[src/rtl/metro_turnstile_pkg.sv]
// ---------------------------------------------------------------------------
// metro_turnstile_pkg
// Shared definitions for the metro turnstile access controller: the 2-bit
// state encoding (also exported on state_out for station status logic), the
// default access code, and counter widths.
// ---------------------------------------------------------------------------
package metro_turnstile_pkg;

  // Encoding is visible outside the block through state_out; keep it stable.
  typedef enum logic [1:0] {
    IDLE   = 2'b00,
    CHECK  = 2'b01,
    OPEN   = 2'b10,
    LOCKED = 2'b11
  } state_e;

  // Code that grants access unless the top is parameterised otherwise.
  localparam logic [3:0] DEFAULT_VALID_CODE = 4'd9;

  localparam int unsigned TIMER_W = 4;  // holds up to 15 cycles
  localparam int unsigned FAIL_W  = 3;  // holds up to 7 consecutive fails

endpackage : metro_turnstile_pkg

[src/rtl/turnstile_timer.sv]
// ---------------------------------------------------------------------------
// turnstile_timer
// Small up-counter shared by the OPEN and LOCKED dwell periods. Cleared by
// load_i, advanced by inc_i, and flags when the count equals limit_i.
//
// Ports:
//   clk      system clock, rising edge
//   rset     synchronous active-low reset
//   load_i   restart the count at zero (wins over inc_i)
//   inc_i    advance the count by one
//   limit_i  terminal value to compare against
//   done_o   count currently equals limit_i
// ---------------------------------------------------------------------------
module turnstile_timer
  import metro_turnstile_pkg::*;
#(
  parameter int unsigned W = TIMER_W
) (
  input  logic         clk,
  input  logic         rset,
  input  logic         load_i,
  input  logic         inc_i,
  input  logic [W-1:0] limit_i,
  output logic         done_o
);

  logic [W-1:0] count_q;

  always_ff @(posedge clk) begin
    if (!rset) begin
      count_q <= '0;
    end else if (load_i) begin
      count_q <= '0;
    end else if (inc_i) begin
      count_q <= count_q + W'(1);
    end
  end

  assign done_o = (count_q == limit_i);

endmodule : turnstile_timer

[src/rtl/metro_turnstile.sv]
// ---------------------------------------------------------------------------
// metro_turnstile
// Access-control FSM for a metro turnstile gate. A 4-bit code is captured
// when validate_code is seen in IDLE, checked for one cycle, and either opens
// the door for OPEN_CYCLES cycles or counts a failure. MAX_FAILS consecutive
// failures lock the gate for LOCK_CYCLES cycles.
//
// Ports:
//   clk               system clock, rising edge
//   rset              synchronous active-low reset, priority over everything
//   validate_code     level request to check access_code (IDLE only)
//   access_code       code presented by the reader
//   open_access_door  door open command, high only in OPEN (registered)
//   state_out         current state register (IDLE/CHECK/OPEN/LOCKED)
// ---------------------------------------------------------------------------
module metro_turnstile
  import metro_turnstile_pkg::*;
#(
  parameter logic [3:0]  VALID_CODE  = DEFAULT_VALID_CODE,
  parameter int unsigned OPEN_CYCLES = 4,   // 1..15
  parameter int unsigned MAX_FAILS   = 3,   // 1..7
  parameter int unsigned LOCK_CYCLES = 8    // 1..15
) (
  input  logic       clk,
  input  logic       rset,
  input  logic       validate_code,
  input  logic [3:0] access_code,
  output logic       open_access_door,
  output logic [1:0] state_out
);

  // Timer terminal values: the timer starts at 0 on entry, so the last
  // cycle of a dwell period is at count N-1.
  localparam logic [TIMER_W-1:0] OPEN_LAST = TIMER_W'(OPEN_CYCLES - 1);
  localparam logic [TIMER_W-1:0] LOCK_LAST = TIMER_W'(LOCK_CYCLES - 1);
  localparam logic [FAIL_W-1:0]  FAIL_MAX  = FAIL_W'(MAX_FAILS);

  state_e              state_q, state_d;
  logic [3:0]          code_q, code_d;
  logic [FAIL_W-1:0]   fail_q, fail_d;
  logic                door_q;
  logic                timer_load, timer_inc, timer_done;
  logic [TIMER_W-1:0]  timer_limit;

  // NOTE: every signal assigned here gets a default first, so no path can
  // leave one unassigned and infer a latch.
  always_comb begin
    state_d     = state_q;
    code_d      = code_q;
    fail_d      = fail_q;
    timer_load  = 1'b0;
    timer_inc   = 1'b0;
    timer_limit = (state_q == LOCKED) ? LOCK_LAST : OPEN_LAST;

    case (state_q)
      IDLE: begin
        // Level-sensitive: a held request starts a new check every time
        // the FSM comes back to IDLE.
        if (validate_code) begin
          code_d  = access_code;
          state_d = CHECK;
        end
      end

      CHECK: begin
        if (code_q == VALID_CODE) begin
          fail_d     = '0;
          timer_load = 1'b1;
          state_d    = OPEN;
        end else if ((fail_q + FAIL_W'(1)) == FAIL_MAX) begin
          fail_d     = '0;
          timer_load = 1'b1;
          state_d    = LOCKED;
        end else begin
          fail_d     = fail_q + FAIL_W'(1);
          state_d    = IDLE;
        end
      end

      OPEN, LOCKED: begin
        timer_inc = 1'b1;
        if (timer_done) state_d = IDLE;
      end

      default: state_d = IDLE;
    endcase
  end

  // NOTE: sequential state uses non-blocking assignments so every register
  // samples the pre-edge values of the others.
  always_ff @(posedge clk) begin
    if (!rset) begin
      state_q <= IDLE;
      code_q  <= '0;
      fail_q  <= '0;
      door_q  <= 1'b0;
    end else begin
      state_q <= state_d;
      code_q  <= code_d;
      fail_q  <= fail_d;
      // Registered from the next state so the door is a flop output that
      // always equals (state_q == OPEN).
      door_q  <= (state_d == OPEN);
    end
  end

  turnstile_timer #(.W(TIMER_W)) u_timer (
    .clk     (clk),
    .rset    (rset),
    .load_i  (timer_load),
    .inc_i   (timer_inc),
    .limit_i (timer_limit),
    .done_o  (timer_done)
  );

  assign state_out        = state_q;
  assign open_access_door = door_q;

endmodule : metro_turnstile

[config.mk]
export PLATFORM = ihp-sg13g2
export DESIGN_NAME = metro_turnstile
export DESIGN_NICKNAME = d
export VERILOG_FILES = /design/src/rtl/metro_turnstile_pkg.sv /design/src/rtl/turnstile_timer.sv /design/src/rtl/metro_turnstile.sv
export SDC_FILE = /design/constraint.sdc
export NUM_CORES = 1
export LEC_CHECK = 0
export BUFFER_PORTS_ARGS = -buffer_cell sg13g2_buf_2
export CAP_MARGIN = 15
export CORE_AREA = 20 20 83 86
export DETAILED_ROUTE_END_ITERATION = 6
export DIE_AREA = 0 0 103 106
export PLACE_DENSITY_LB_ADDON = 0.05
export SYNTH_ARGS = -nofsm -noshare
export SYNTH_HDL_FRONTEND = slang
export SYNTH_HIERARCHICAL = 1
export SYNTH_SLANG_ARGS = --single-unit
export TNS_END_PERCENT = 50
[constraint.sdc]
create_clock -name clk -period 1.1 [get_ports clk]
set_input_delay 0 -clock clk [delete_from_list [all_inputs] [get_ports clk]]
set_output_delay 0 -clock clk [all_outputs]
set_load 0.1 [all_outputs]
[ihp-sg13g2_excerpts/config.mk]
# From ihp-sg13g2/config.mk (excerpt)
# A value set with ?= is a default, which the design's own settings replace.
export DONT_USE_CELLS += \
sg13g2_lgcp_1 \
sg13g2_sighold \
sg13g2_slgcp_1 \
sg13g2_dfrbp_2
export IO_PLACER_V ?= Metal2
export IO_PLACER_H ?= Metal3
export MIN_ROUTING_LAYER    ?= Metal2
export MAX_ROUTING_LAYER    ?= Metal5
[ihp-sg13g2_excerpts/tech.lef]
# From ihp-sg13g2/lef/sg13g2_tech.lef (excerpt)
LAYER Metal1
  TYPE ROUTING ;
  DIRECTION HORIZONTAL ;
  PITCH 0.42 ;
  WIDTH 0.16 ;
END Metal1
LAYER Metal2
  TYPE ROUTING ;
  DIRECTION VERTICAL ;
  PITCH 0.48 ;
  WIDTH 0.20 ;
END Metal2
LAYER Metal3
  TYPE ROUTING ;
  DIRECTION HORIZONTAL ;
  PITCH 0.42 ;
  WIDTH 0.20 ;
END Metal3
LAYER Metal4
  TYPE ROUTING ;
  DIRECTION VERTICAL ;
  PITCH 0.48 ;
  WIDTH 0.20 ;
END Metal4
LAYER Metal5
  TYPE ROUTING ;
  DIRECTION HORIZONTAL ;
  PITCH 0.42 ;
  WIDTH 0.20 ;
END Metal5
# From ihp-sg13g2/lef/sg13g2_stdcell.lef (excerpt)
SITE CoreSite
  CLASS CORE ;
  SIZE 0.48 BY 3.78 ;
END CoreSite
[ihp-sg13g2_excerpts/setRC.tcl]
# From ihp-sg13g2/setRC.tcl (excerpt)
# kohm/um and pF/um, for estimates until the routed wires are extracted.
set_layer_rc -layer Metal2 -resistance 2.53519E-03 -capacitance 1.69121E-04
set_layer_rc -layer Metal3 -resistance 1.54329E-03 -capacitance 1.82832E-04
set_layer_rc -layer Metal4 -resistance 6.31424E-04 -capacitance 1.66454E-04
set_layer_rc -layer Metal5 -resistance 6.84051E-04 -capacitance 8.57431E-05
set_wire_rc -signal -resistance 2.07259E-03 -capacitance 1.73072E-04
set_wire_rc -clock -resistance 2.48603E-03 -capacitance 1.44812E-04
[ihp-sg13g2_excerpts/cells.lib]
/* Excerpt of the cell library that the flow read, with its values unchanged. Cells: for some kinds
   of gate, the type with the most total area after synthesis (run 1). It also covers part of the
   worst setup path after layout (run 1). Some of that path's arcs have their delay table, with only
   the index points near the path's slews and loads. Of an arc's conditions, only those that set its
   delay on the path are kept. The other tables are samples, cut to their first index points.
   Everything else is left out. */
/* ihp-sg13g2/lib/sg13g2_stdcell_typ_1p20V_25C.lib */
library (sg13g2_stdcell_typ_1p20V_25C) {
  delay_model : table_lookup;
  capacitive_load_unit (1,pf);
  leakage_power_unit : "1pW";
  time_unit : "1ns";
  voltage_unit : "1V";
  input_threshold_pct_fall : 50;
  input_threshold_pct_rise : 50;
  nom_temperature : 25;
  nom_voltage : 1.2;
  output_threshold_pct_fall : 50;
  output_threshold_pct_rise : 50;
  slew_lower_threshold_pct_fall : 20;
  slew_lower_threshold_pct_rise : 20;
  slew_upper_threshold_pct_fall : 80;
  slew_upper_threshold_pct_rise : 80;
  operating_conditions (sg13g2_stdcell_typ_1p20V_25C) {
    process : 1;
    temperature : 25;
    voltage : 1.2;
  }
  power_lut_template (POWER_7x7ds1) {
    variable_1 : input_transition_time;
    variable_2 : total_output_net_capacitance;
  }
  lu_table_template (TIMING_DELAY_7x7ds1) {
    variable_1 : input_net_transition;
    variable_2 : total_output_net_capacitance;
  }
  power_lut_template (passive_POWER_7x1ds1) {
    variable_1 : input_transition_time;
  }
  cell (sg13g2_and2_1) {
    area : 9.072;
    cell_leakage_power : 137.61;
    pin (X) {
      direction : "output";
      function : "(A*B)";
      timing () {
        related_pin : "B";
        timing_sense : positive_unate;
        timing_type : combinational;
        cell_fall (TIMING_DELAY_7x7ds1) {
          index_1 ("0.0186, 0.0966, 0.174");
          index_2 ("0.001, 0.0234");
          values ( \
            "0.0614448, 0.117965", \
            "0.0973659, 0.155017", \
            "0.120862, 0.179861" \
          );
        }
      }
    }
    pin (A) {
      direction : "input";
      capacitance : 0.00254256;
      rise_capacitance : 0.00254437;
      fall_capacitance : 0.00254074;
    }
    pin (B) {
      direction : "input";
      capacitance : 0.00253612;
      rise_capacitance : 0.0025895;
      fall_capacitance : 0.00248274;
    }
  }
  cell (sg13g2_dfrbpq_1) {
    area : 48.9888;
    cell_leakage_power : 510.516;
    pin (Q) {
      direction : "output";
      function : "IQ";
      timing () {
        related_pin : "CLK";
        timing_sense : non_unate;
        timing_type : rising_edge;
        cell_fall (TIMING_DELAY_7x7ds1) {
          index_1 ("0.0186, 0.0966");
          index_2 ("0.001, 0.0234");
          values ( \
            "0.154285, 0.209118", \
            "0.191894, 0.246853" \
          );
        }
      }
    }
    pin (CLK) {
      direction : "input";
      capacitance : 0.00276968;
      rise_capacitance : 0.00296935;
      fall_capacitance : 0.00253673;
      internal_power () {
        rise_power (passive_POWER_7x1ds1) {
          index_1 ("0.0186, 0.0966");
          values ( \
            "0.0110468, 0.0106605" \
          );
        }
      }
    }
    pin (D) {
      direction : "input";
      capacitance : 0.00141962;
      rise_capacitance : 0.00140953;
      fall_capacitance : 0.00142972;
    }
    pin (RESET_B) {
      direction : "input";
      capacitance : 0.00508666;
      rise_capacitance : 0.00509659;
      fall_capacitance : 0.00507838;
    }
    ff (IQ,IQN) {
      clear : "RESET_B'";
      clocked_on : "CLK";
      next_state : "D";
    }
  }
  cell (sg13g2_mux2_1) {
    area : 18.144;
    cell_leakage_power : 246.339;
    pin (X) {
      direction : "output";
      function : "(!S*A0)+(S*A1)";
    }
    pin (A0) {
      direction : "input";
      capacitance : 0.00278055;
      rise_capacitance : 0.00282301;
      fall_capacitance : 0.00273808;
    }
    pin (A1) {
      direction : "input";
      capacitance : 0.00288461;
      rise_capacitance : 0.0029269;
      fall_capacitance : 0.00284232;
    }
    pin (S) {
      direction : "input";
      capacitance : 0.00505031;
      rise_capacitance : 0.00509659;
      fall_capacitance : 0.00500403;
    }
  }
  cell (sg13g2_nand2b_1) {
    area : 9.072;
    pin (Y) {
      direction : "output";
      function : "!(!A_N*B)";
      timing () {
        related_pin : "B";
        timing_sense : negative_unate;
        timing_type : combinational;
        cell_rise (TIMING_DELAY_7x7ds1) {
          index_1 ("0.0186, 0.0966");
          index_2 ("0.001, 0.0234");
          values ( \
            "0.0261567, 0.0904872", \
            "0.0523392, 0.133828" \
          );
        }
      }
    }
    pin (A_N) {
      direction : "input";
      capacitance : 0.00224218;
      rise_capacitance : 0.0022721;
      fall_capacitance : 0.00221226;
    }
    pin (B) {
      direction : "input";
      capacitance : 0.00302537;
      rise_capacitance : 0.00314371;
      fall_capacitance : 0.00290704;
    }
  }
  cell (sg13g2_nor2b_1) {
    area : 9.072;
    pin (Y) {
      direction : "output";
      function : "!(A+!B_N)";
      timing () {
        related_pin : "A";
        timing_sense : negative_unate;
        timing_type : combinational;
        cell_fall (TIMING_DELAY_7x7ds1) {
          index_1 ("0.0966, 0.174, 0.3294");
          index_2 ("0.001, 0.0234");
          values ( \
            "0.0430792, 0.119788", \
            "0.0544813, 0.15415", \
            "0.0687593, 0.205549" \
          );
        }
      }
    }
    pin (A) {
      direction : "input";
      capacitance : 0.00292348;
      rise_capacitance : 0.00299738;
      fall_capacitance : 0.00284958;
    }
    pin (B_N) {
      direction : "input";
      capacitance : 0.00226593;
      rise_capacitance : 0.00229613;
      fall_capacitance : 0.00223574;
    }
  }
  cell (sg13g2_nor4_1) {
    area : 10.8864;
    pin (Y) {
      direction : "output";
      function : "!(A+B+C+D)";
      timing () {
        related_pin : "A";
        timing_sense : negative_unate;
        timing_type : combinational;
        cell_rise (TIMING_DELAY_7x7ds1) {
          index_1 ("0.0186, 0.0966");
          index_2 ("0.001, 0.0234");
          values ( \
            "0.11587, 0.382602", \
            "0.141161, 0.408673" \
          );
        }
      }
    }
    pin (A) {
      direction : "input";
      capacitance : 0.00298675;
      rise_capacitance : 0.0029524;
      fall_capacitance : 0.00302109;
    }
    pin (B) {
      direction : "input";
      capacitance : 0.003003;
      rise_capacitance : 0.00299387;
      fall_capacitance : 0.00301212;
    }
    pin (C) {
      direction : "input";
      capacitance : 0.00297233;
      rise_capacitance : 0.00298617;
      fall_capacitance : 0.00295848;
    }
    pin (D) {
      direction : "input";
      capacitance : 0.00283259;
      rise_capacitance : 0.00292446;
      fall_capacitance : 0.00274073;
    }
  }
  cell (sg13g2_o21ai_1) {
    area : 9.072;
    pin (Y) {
      direction : "output";
      function : "!((A1+A2)*B1)";
      timing () {
        related_pin : "B1";
        timing_sense : negative_unate;
        timing_type : combinational;
        when : "(!A1 * A2)";
        cell_fall (TIMING_DELAY_7x7ds1) {
          index_1 ("0.0186, 0.0966, 0.174");
          index_2 ("0.001, 0.0234");
          values ( \
            "0.0305325, 0.125421", \
            "0.0513187, 0.164905", \
            "0.0623565, 0.198658" \
          );
        }
      }
    }
    pin (A1) {
      direction : "input";
      capacitance : 0.00337155;
      rise_capacitance : 0.00346418;
      fall_capacitance : 0.00327892;
    }
    pin (A2) {
      direction : "input";
      capacitance : 0.0033406;
      rise_capacitance : 0.00352754;
      fall_capacitance : 0.00315366;
    }
    pin (B1) {
      direction : "input";
      capacitance : 0.00320963;
      rise_capacitance : 0.00329962;
      fall_capacitance : 0.00311964;
    }
  }
  cell (sg13g2_xor2_1) {
    area : 14.5152;
    cell_leakage_power : 184.817;
    pin (X) {
      direction : "output";
      function : "(A^B)";
      timing () {
        related_pin : "B";
        timing_sense : positive_unate;
        timing_type : combinational;
        when : "!A";
        cell_fall (TIMING_DELAY_7x7ds1) {
          index_1 ("0.0186, 0.0966");
          index_2 ("0.001, 0.0234");
          values ( \
            "0.0809645, 0.141876", \
            "0.112178, 0.174534" \
          );
        }
      }
      internal_power () {
        related_pin : "B";
        rise_power (POWER_7x7ds1) {
          index_1 ("0.0186, 0.0966, 0.174");
          index_2 ("0.001, 0.0234, 0.039");
          values ( \
            "0.00742155, 0.00698425, 0.00675817", \
            "0.00669373, 0.00663575, 0.00648968", \
            "0.00653117, 0.00655329, 0.00644609" \
          );
        }
      }
    }
    pin (A) {
      direction : "input";
      capacitance : 0.00574527;
      rise_capacitance : 0.00581365;
      fall_capacitance : 0.00567688;
    }
    pin (B) {
      direction : "input";
      capacitance : 0.00513561;
      rise_capacitance : 0.00521677;
      fall_capacitance : 0.00505445;
    }
  }
}
Use of the excerpt's cells after synthesis (run 1)
{ "synth_cell_usage": {"columns": ["lib_cell", "n", "area_um2"], "rows": [
  ["dfrbpq_1", 14, 685.8],
  ["xor2_1", 7, 101.6],
  ["mux2_1", 4, 72.6],
  ["and2_1", 7, 63.5],
  ["nand2b_1", 4, 36.3],
  ["nor2b_1", 3, 27.2],
  ["nor4_1", 1, 10.9],
  ["o21ai_1", 1, 9.1],
  ["other types (15)", 41, 350.1],
  ["total", 82, 1357.1]
]} }

Slew, load and delay along the final worst setup path (run 1)
Extracted parasitics: loads include the wires, and delays are computed at the effective capacitance, not at the whole load.
{ "layout_launch": {"path_kind": "register to register", "launch_clk_at_ns": 0.1790} }
{ "layout_path_arcs": {"columns": ["lib_cell", "pins", "edge_in_out", "wire_delay_in_ns", "in_slew_ns", "load_pF", "arc_delay_ns", "out_arrival_ns"], "rows": [
  ["dfrbpq_1", "CLK->Q", "rise->fall", 0.0000, 0.0809, 0.0184, 0.2270, 0.4059],
  ["and2_1", "B->X", "fall->fall", 0.0000, 0.0643, 0.0059, 0.0950, 0.5010],
  ["xor2_1", "B->X", "fall->fall", 0.0001, 0.0296, 0.0034, 0.0920, 0.5930],
  ["nor4_1", "A->Y", "fall->rise", 0.0000, 0.0474, 0.0068, 0.1943, 0.7874],
  ["nor2b_1", "A->Y", "rise->fall", 0.0000, 0.1770, 0.0087, 0.0891, 0.8765],
  ["nand2b_1", "B->Y", "fall->rise", 0.0001, 0.0616, 0.0058, 0.0563, 0.9329],
  ["o21ai_1", "B1->Y", "rise->fall", 0.0001, 0.0447, 0.0028, 0.0458, 0.9788],
  ["and2_1", "B->X", "fall->fall", 0.0000, 0.0447, 0.0017, 0.0752, 1.0540]
]} }
{ "layout_capture": {"t_arrival_ns": 1.0540, "required_ns": 1.1818, "path_slack_ns": 0.1278} }

==> results_dict.tcl, run 1 <==
set metrics [dict create \
    critPathLaunchType "flop" \
    peakVddDrop_v 0.007600 \
    required_ns 1.18 \
    synth.distinct_cells 23 \
    dr_wl_metal4_um 38 \
    portBuffers 9 \
    synth_top_area_share_pct 50.54 \
    cts_made_buffers 3 \
    taps 0 \
    clockBufferDepth 2 \
    cts_sinks 14 \
    area_delta_synth_final_pct 17.11 \
    outcome "finished, final reports clean" \
    fanout_violations 0 \
    htree_num_levels 1 \
    hold_viol_final 0 \
    avgSynthCellArea_um2 16.55 \
    slowest_delay_ns 0.23 \
    fmaxAchievable_mhz 1029 \
    tightest_slew_ns 0.2334 \
    clk_pin_slew_ns 0.08 \
    drive_above_1_share_pct 12.61 \
    p_per_area_mw_per_mm2 598.6 \
    vias_per_cell 4.928 \
    slowest_stage "dfrbpq_1" \
    grt_pass1_vias 614 \
    relSlewSlack_pct 90.69 \
    yosysWarnings 4 \
    dieArea_mm2 0.01092 \
    grt_max_degree 9 \
    finalSetupViolCount 0 \
    finalPower_uw 951.5 \
    cp.arrival_ns 1.05 \
    ys_seq_area_share_pct 50.54 \
    p_leak_nw 139.6 \
    cp_cell_sequence "and2_1 -> xor2_1 -> nor4_1 -> nor2b_1 -> nand2b_1 -> o21ai_1 -> and2_1" \
    hold_buffers 0 \
    grt_use_total_pct 2.957 \
    fin_setup_tns_ns 0 \
    chipHeight_um 106 \
    rr_worst_depth 7 \
    grt_overflow 0 \
    synth_area_mm2 0.001357 \
    period_share_pct 88.38 \
    rsz0062_at_grt "no" \
    wl_metal3_um 873 \
    die_w_um 103 \
    min_path_type "input port to flop" \
    finalWeightedCongestion 0.4717 \
    cpMostUsedCell "and2_1" \
    io_pins 10 \
    drtAntennaViolNets 0 \
    worstHoldPathCells 3 \
    cts_tree "done" \
    cts-resized-gates 0 \
    min_period_ns 0.9722 \
    drv_slew 0 \
    drt_iter0_drc 16 \
    grt_pass1_wl_mm 3.484 \
    synth_cells 82 \
    dr.pass1.iters 2 \
    synth_top_cells_by_area "dfrbpq_1, xor2_1, mux2_1" \
    r2r_slack_ns 0.13 \
    start_util_pct 35.96 \
    crit_cells 7 \
    wl_per_cell_um 18.05 \
    clock_latency_ns 0.18 \
    fin_skew_ns 0.002827 \
    crit_fanout 5 \
    vias 547 \
    wirelength_mm 2.004 \
    synth_top_area_cell "dfrbpq_1" \
    antenna_cells 0 \
    fp.coreArea_mm2 0.003774 \
    cap_viol_max_count 0 \
    std_cell_rows 16 \
    final_cell_mix "tiehi, dfrbpq_1, buf_2" \
    metal2Wirelength_mm 1.092 \
    dp_hpwl_mm 1.567 \
    cts_setup_buffers 0 \
    cts-root-buf "buf_2" \
    worstPathBufferInverterCount 0 \
    crit_family "simple AND/OR/NAND/NOR gates" \
    synth_seq_cells 14 \
    crit_type "flop to flop" \
    grt_antenna_before_repair 0 \
    drc_errors 0 \
    final_common_cell "tiehi" \
    layout.nets 119 \
    worstSetupEndpointType "flop" \
    routed.top_layer "Metal4" \
]
-- cell type report --
class,count,area (µm²)
repair buffers,13,110.7
inverters,7,38.10
multi-input cells,56,595.1
clock buffers,4,34.47
fillers,242,2185
flip-flops and latches,14,687.7
tie cells,17,123.4
-- kinds of logic after synthesis --
logic type | share of synthesized area [%]
muxes | 5.348
AOI/OAI and AO/OA | 5.746
DFF | 50.54
buffers and inverters | 4.011
xor gates and xnor gates | 8.556
other | 1.604
and+or+nand+nor | 24.20
-- final timing paths --
check	from	to
hold reg to reg	fail_q[0]$_SDFFE_PN0P_	fail_q[0]$_SDFFE_PN0P_
hold / removal	rset	state_out[0]$_SDFF_PN0_
setup / recovery	state_out[1]$_SDFF_PN0_	open_access_door$_SDFF_PN0_
setup reg to reg	state_out[1]$_SDFF_PN0_	open_access_door$_SDFF_PN0_
-- per-stage QoR --
step,instances,setup WS (ns),util [%],hold slack [ns],area [µm²]
global route,111,0.01612,42.12,0.02818,1589
global placement,107,0.1557,41.20,0.2283,1555
floorplan,96,0.04095,-,0.08654,1461
detailed placement,107,0.1496,41.20,0.2240,1555
CTS,111,0.1274,42.12,0.01831,1589
finish,111,0.1278,42.12,0.02365,1589
-- flip-flops by register name, summed over array words and instances, names as in the netlist --
name / count
code_q: 4
open_access_door: 1
fail_q: 3
state_out: 2
u_timer/count_q: 4
-- power breakdown --
| part | switching [mW] | internal, mW |
|---|---|---|
| clock network | 0.105 | 0.0652 |
| registers | 0.00814 | 0.700 |
| logic | 0.0412 | 0.0315 |
| total | 0.154 | 0.797 |
-- worst min-delay path, delay by kind of cell --
kind / cells / cell delay [ns]
buffers and inverters: 2 / 0.14
AOI/OAI and AO/OA: 1 / 0.04
-- routing by layer --
metal | GRT usage, % | vias up
Metal5 | 0 | -
Metal4 | 0 | 0
Metal3 | 4.510 | 4
Metal2 | 7.816 | 220
Metal1 | - | 323
-- Yosys cell counts --
master	n
nor3_1	1
buf_1	1
nor3_2	1
nor2_1	5
tiehi	2
a22oi_1	1
buf_2	1
xor2_1	7
a21o_1	1
nand2_1	4
dfrbpq_1	14
mux2_1	4
o21ai_1	1
nand3_1	5
nor2b_1	3
a21oi_1	5
tielo	1
nor4_1	1
and2_1	7
nand2b_1	4
xnor2_1	1
nand4_1	5
inv_1	7
(Power assumes the default switching activity.)
==> inputs of run 2 (changes only) <==
==> constraint.sdc (replaced) <==
create_clock -name clk -period 1.1 [get_ports clk]
set_input_delay 0.165 -clock clk [delete_from_list [all_inputs] [get_ports clk]]
set_output_delay 0.165 -clock clk [all_outputs]
set_load 0.1 [all_outputs]
==> results_dict.tcl, run 2 (synthesis gave the netlist of run 1 again) <==
set metrics [dict create \
    cap_viol_max_count 0 \
    grt_antenna_before_repair 0 \
    fmaxAchievable_mhz 996.9 \
    dr.pass1.iters 4 \
    chipHeight_um 106 \
    metal2Wirelength_mm 1.157 \
    drtAntennaViolNets 0 \
    std_cell_rows 16 \
    period_share_pct 91.19 \
    cp_cell_sequence "buf_1 -> buf_2" \
    cp.arrival_ns 0.84 \
    cts-root-buf "buf_2" \
    dpl_cell_area_mm2 0.001555 \
    worstPathBufferInverterCount 2 \
    peakVddDrop_v 0.005465 \
    grt_overflow 0 \
    final_common_cell "tiehi" \
    layout.nets 119 \
    drt_iter0_drc 28 \
    wl_per_cell_um 18.31 \
    clockBufferDepth 2 \
    crit_family "buffers and inverters" \
    vias 549 \
    io_pins 10 \
    finalInstanceArea_mm2 0.001589 \
    crit_type "flop to output port" \
    area_delta_synth_final_pct 17.11 \
    grt_pass1_vias 609 \
    slowest_delay_ns 0.26 \
    drc_errors 0 \
    wl_metal3_um 843 \
    fanout_violations 0 \
    cts_tree "done" \
    slowest_stage "dfrbpq_1" \
    fp.coreArea_mm2 0.003774 \
    min_path_type "input port to flop" \
    required_ns 0.94 \
    crit_fanout 7 \
    worstSetupEndpointType "output port" \
    outcome "finished, final reports clean" \
    drv_slew 0 \
    dp_hpwl_mm 1.609 \
    cts-resized-gates 0 \
    finalWeightedCongestion 0.4715 \
    p_leak_nw 139.2 \
    clock_latency_ns 0.18 \
    drive_above_1_share_pct 12.61 \
    hold_viol_final 0 \
    dieArea_mm2 0.01092 \
    dr_wl_metal4_um 31 \
    finalSetupViolCount 0 \
    min_period_ns 1.003 \
    cts_made_buffers 3 \
    largest_registers "code_q: 4 flops, u_timer/count_q: 4 flops, fail_q: 3 flops" \
    hold_buffers 0 \
    fin_skew_ns 0.004450 \
    fin_setup_tns_ns 0 \
    tightest_slew_ns 0.2347 \
    htree_num_levels 1 \
    cts_setup_buffers 0 \
    clk_pin_slew_ns 0.08 \
    vias_per_cell 4.946 \
    final_cell_mix "tiehi, dfrbpq_1, buf_2" \
    wirelength_mm 2.032 \
    relSlewSlack_pct 90.64 \
    portBuffers 9 \
    post-route-util_pct 42.12 \
    grt_max_degree 9 \
    grt_pass1_wl_mm 3.513 \
    start_util_pct 35.96 \
    critPathLaunchType "flop" \
    rsz0062_at_grt "no" \
    die_w_um 103 \
    antenna_cells 0 \
    taps 0 \
    grt_use_total_pct 3.044 \
    cts_sinks 14 \
    p_per_area_mw_per_mm2 599.3 \
]
[run 2: cell counts in the layout (fill, tap and decap cells not counted)]
Identical to the previous run, type by type.
[run 2: worst paths after layout]
check / to / slack [ns] / startpoint / depth (start not counted)
setup / recovery: state_out[1] / 0.1 / state_out[1]$_SDFF_PN0_ / 2
hold / removal: state_out[0]$_SDFF_PN0_ / 0.19 / rset / 3
setup reg to reg: open_access_door$_SDFF_PN0_ / 0.11 / state_out[1]$_SDFF_PN0_ / 7
hold reg to reg: u_timer/count_q[3]$_SDFFE_PP0P_ / 0.36 / u_timer/count_q[3]$_SDFFE_PP0P_ / 2
[run 2: final cells by class]
| class | instances | area [µm²] |
|---|---|---|
| clock buffers | 4 | 34.47 |
| repair buffers | 13 | 110.7 |
| flip-flops and latches | 14 | 687.7 |
| multi-input cells | 56 | 595.1 |
| tie cells | 17 | 123.4 |
| inverters | 7 | 38.10 |
| fillers | 246 | 2185 |
[run 2: power by group]
group | internal, mW | switching (mW)
logic | 0.0315 | 0.0410
clock network | 0.0652 | 0.106
registers | 0.700 | 0.00832
[run 2: tightest hold or removal path, delay by kind of cell]
family                 cells  cell delay [ns]
buffers and inverters      2             0.14
AOI/OAI and AO/OA          1             0.04
[run 2: stage by stage]
step	hold WS [ns]	std cells	power [mW]	setup WS [ns]
detailed placement	0.3348	107	0.7975	0.1236
finish	0.1897	111	0.9526	0.09693
global route	0.1890	111	0.9916	0.01541
floorplan	0.2515	96	0.7749	0.04095
CTS	0.1834	111	0.9636	0.07479
global placement	0.3239	107	0.7971	0.1333
[run 2: routing by layer]
layer | part of all wire (%) | vias up | track usage (%)
Metal3 | 41 | 8 | 4.444
Metal5 | 0 | - | 0
Metal2 | 57 | 220 | 8.322
Metal4 | 1.5 | 0 | 0
Metal1 | - | 321 | -
==> inputs of run 3 (changes only) <==
--- a/config.mk
+++ b/config.mk
@@ -7,10 +7,13 @@
 export LEC_CHECK = 0
 export BUFFER_PORTS_ARGS = -buffer_cell sg13g2_buf_2
 export CAP_MARGIN = 15
+export CELL_PAD_IN_SITES_DETAIL_PLACEMENT = 1
+export CELL_PAD_IN_SITES_GLOBAL_PLACEMENT = 1
 export CORE_AREA = 20 20 83 86
 export DETAILED_ROUTE_END_ITERATION = 6
 export DIE_AREA = 0 0 103 106
 export PLACE_DENSITY_LB_ADDON = 0.05
+export REMOVE_ABC_BUFFERS = 1
 export SYNTH_ARGS = -nofsm -noshare
 export SYNTH_HDL_FRONTEND = slang
 export SYNTH_HIERARCHICAL = 1
==> results_dict.tcl, run 3 (synthesis gave the netlist of run 1 again) <==
set metrics [dict create \
    cts_tree "done" \
    p_leak_nw 130.0 \
    layout.nets 119 \
    taps 0 \
    p_per_area_mw_per_mm2 595.1 \
    critPathLaunchType "flop" \
    min_period_ns 1.006 \
    hold_viol_final 0 \
    slowest_delay_ns 0.25 \
    grt_pass1_vias 655 \
    worstSetupEndpointType "output port" \
    portBuffers 9 \
    rr_worst_depth 7 \
    io_pins 10 \
    grt_overflow 0 \
    slowest_stage "buf_2" \
    cp_cell_sequence "buf_1 -> buf_2" \
    outcome "finished, final reports clean" \
    peakVddDrop_v 0.003295 \
    drv_slew 0 \
    std_cell_rows 16 \
    clock_latency_ns 0.18 \
    finalWeightedCongestion 0.4531 \
    drtAntennaViolNets 0 \
    final_common_cell "tiehi" \
    metal2Wirelength_mm 1.141 \
    fin_setup_tns_ns 0 \
    critPathLaunch "state_out[1]$_SDFF_PN0_" \
    wl_metal3_um 993 \
    wirelength_mm 2.135 \
    vias 565 \
    htree_num_levels 1 \
    post-route-util_pct 41.92 \
    clockBufferDepth 2 \
    finalInstanceArea_mm2 0.001582 \
    drive_above_1_share_pct 12.73 \
    grt_max_degree 8 \
    fin_hold_ws_ns 0.2042 \
    drc_errors 0 \
    required_ns 0.94 \
    holdCritStartpoint "rset" \
    fanout_violations 0 \
    dr.pass1.iters 3 \
    drt_iter0_drc 18 \
    dieArea_mm2 0.01092 \
    crit_fanout 7 \
    die_w_um 103 \
    crit_cells 2 \
    cp.arrival_ns 0.84 \
    start_util_pct 35.96 \
    cts-root-buf "buf_2" \
    rsz0062_at_grt "no" \
    antenna_cells 0 \
    min_path_type "input port to flop" \
    r2r_slack_ns 0.11 \
    chipHeight_um 106 \
    wl_per_cell_um 19.41 \
    grt_pass1_wl_mm 3.780 \
    tightest_slew_ns 0.2300 \
    reg2reg_to "open_access_door$_SDFF_PN0_" \
    dp_hpwl_mm 1.777 \
    grt_use_total_pct 3.054 \
    crit_end "state_out[1]" \
    vias_per_cell 5.136 \
    largest_registers "code_q: 4 flops, u_timer/count_q: 4 flops, fail_q: 3 flops" \
    fin_skew_ns 0.001907 \
    fp.coreArea_mm2 0.003774 \
    finalPower_uw 941.5 \
    final_cell_mix "tiehi, dfrbpq_1, buf_2" \
    finalSetupViolCount 0 \
    cts_setup_buffers 0 \
    worstPathBufferInverterCount 2 \
    area_delta_synth_final_pct 16.58 \
    cts_sinks 14 \
    fmaxAchievable_mhz 993.7 \
    clk_pin_slew_ns 0.08 \
    reg2reg_from "state_out[1]$_SDFF_PN0_" \
    cts_made_buffers 3 \
    crit_type "flop to output port" \
    n_fill_cell 281 \
    cap_viol_max_count 0 \
    grt_antenna_before_repair 0 \
    relSlewSlack_pct 90.83 \
    period_share_pct 91.48 \
    dpl_cell_area_mm2 0.001553 \
    crit_family "buffers and inverters" \
    dr_wl_metal4_um 0 \
]
[run 3: worst min-delay path by stage]
stage	cells after the start	slack, ns	end
3_3_place_gp	2	0.31	fail_q[0]$_SDFFE_PN0P_
6_report	3	0.20	fail_q[1]$_SDFFE_PN0P_
5_1_grt	3	0.21	fail_q[1]$_SDFFE_PN0P_
3_5_place_dp	2	0.32	fail_q[0]$_SDFFE_PN0P_
4_1_cts	3	0.21	fail_q[1]$_SDFFE_PN0P_
2_1_floorplan	1	0.25	code_q[0]$_SDFFE_PN0P_
[run 3: area by class of cell]
class | count | area (µm²) | area share, %
Inverter | 7 | 38.10 | 2.408
Sequential cell | 14 | 687.7 | 43.46
Multi-Input combinational cell | 56 | 595.1 | 37.61
Tie cell | 17 | 123.4 | 7.798
Clock buffer | 3 | 27.22 | 1.720
Timing Repair Buffer | 13 | 110.7 | 6.995
[run 3: power by group]
| group | internal [mW] | switching (mW) | total, mW |
|---|---|---|---|
| sequential | 0.700 | 0.00798 | 0.708 |
| combinational | 0.0315 | 0.0420 | 0.0736 |
| clock | 0.0552 | 0.104 | 0.160 |
[run 3: through the flow]
step,std cells,worst slack (ns)
2_1_floorplan,94,-0.2036
3_3_place_gp,107,0.1357
3_5_place_dp,107,0.09217
4_1_cts,110,0.06780
5_1_grt,110,0.02293
6_report,110,0.09368
[run 3: timing repair]
item                                    in CTS  in global routing
gates resized for setup                      0                  1
endpoints found under the setup margin       0                  1
hold buffers                                 0                  0
[run 3: layer usage]
metal | part of all wire [%] | GRT usage (%)
Metal2 | 53 | 7.678
Metal3 | 47 | 4.937
Metal4 | 0 | 0
Metal5 | 0 | 0
[run 3: tightest hold or removal path, delay by kind of cell]
family | cells | cell delay (ns)
buf+inv | 1 | 0.08
simple gates | 2 | 0.10
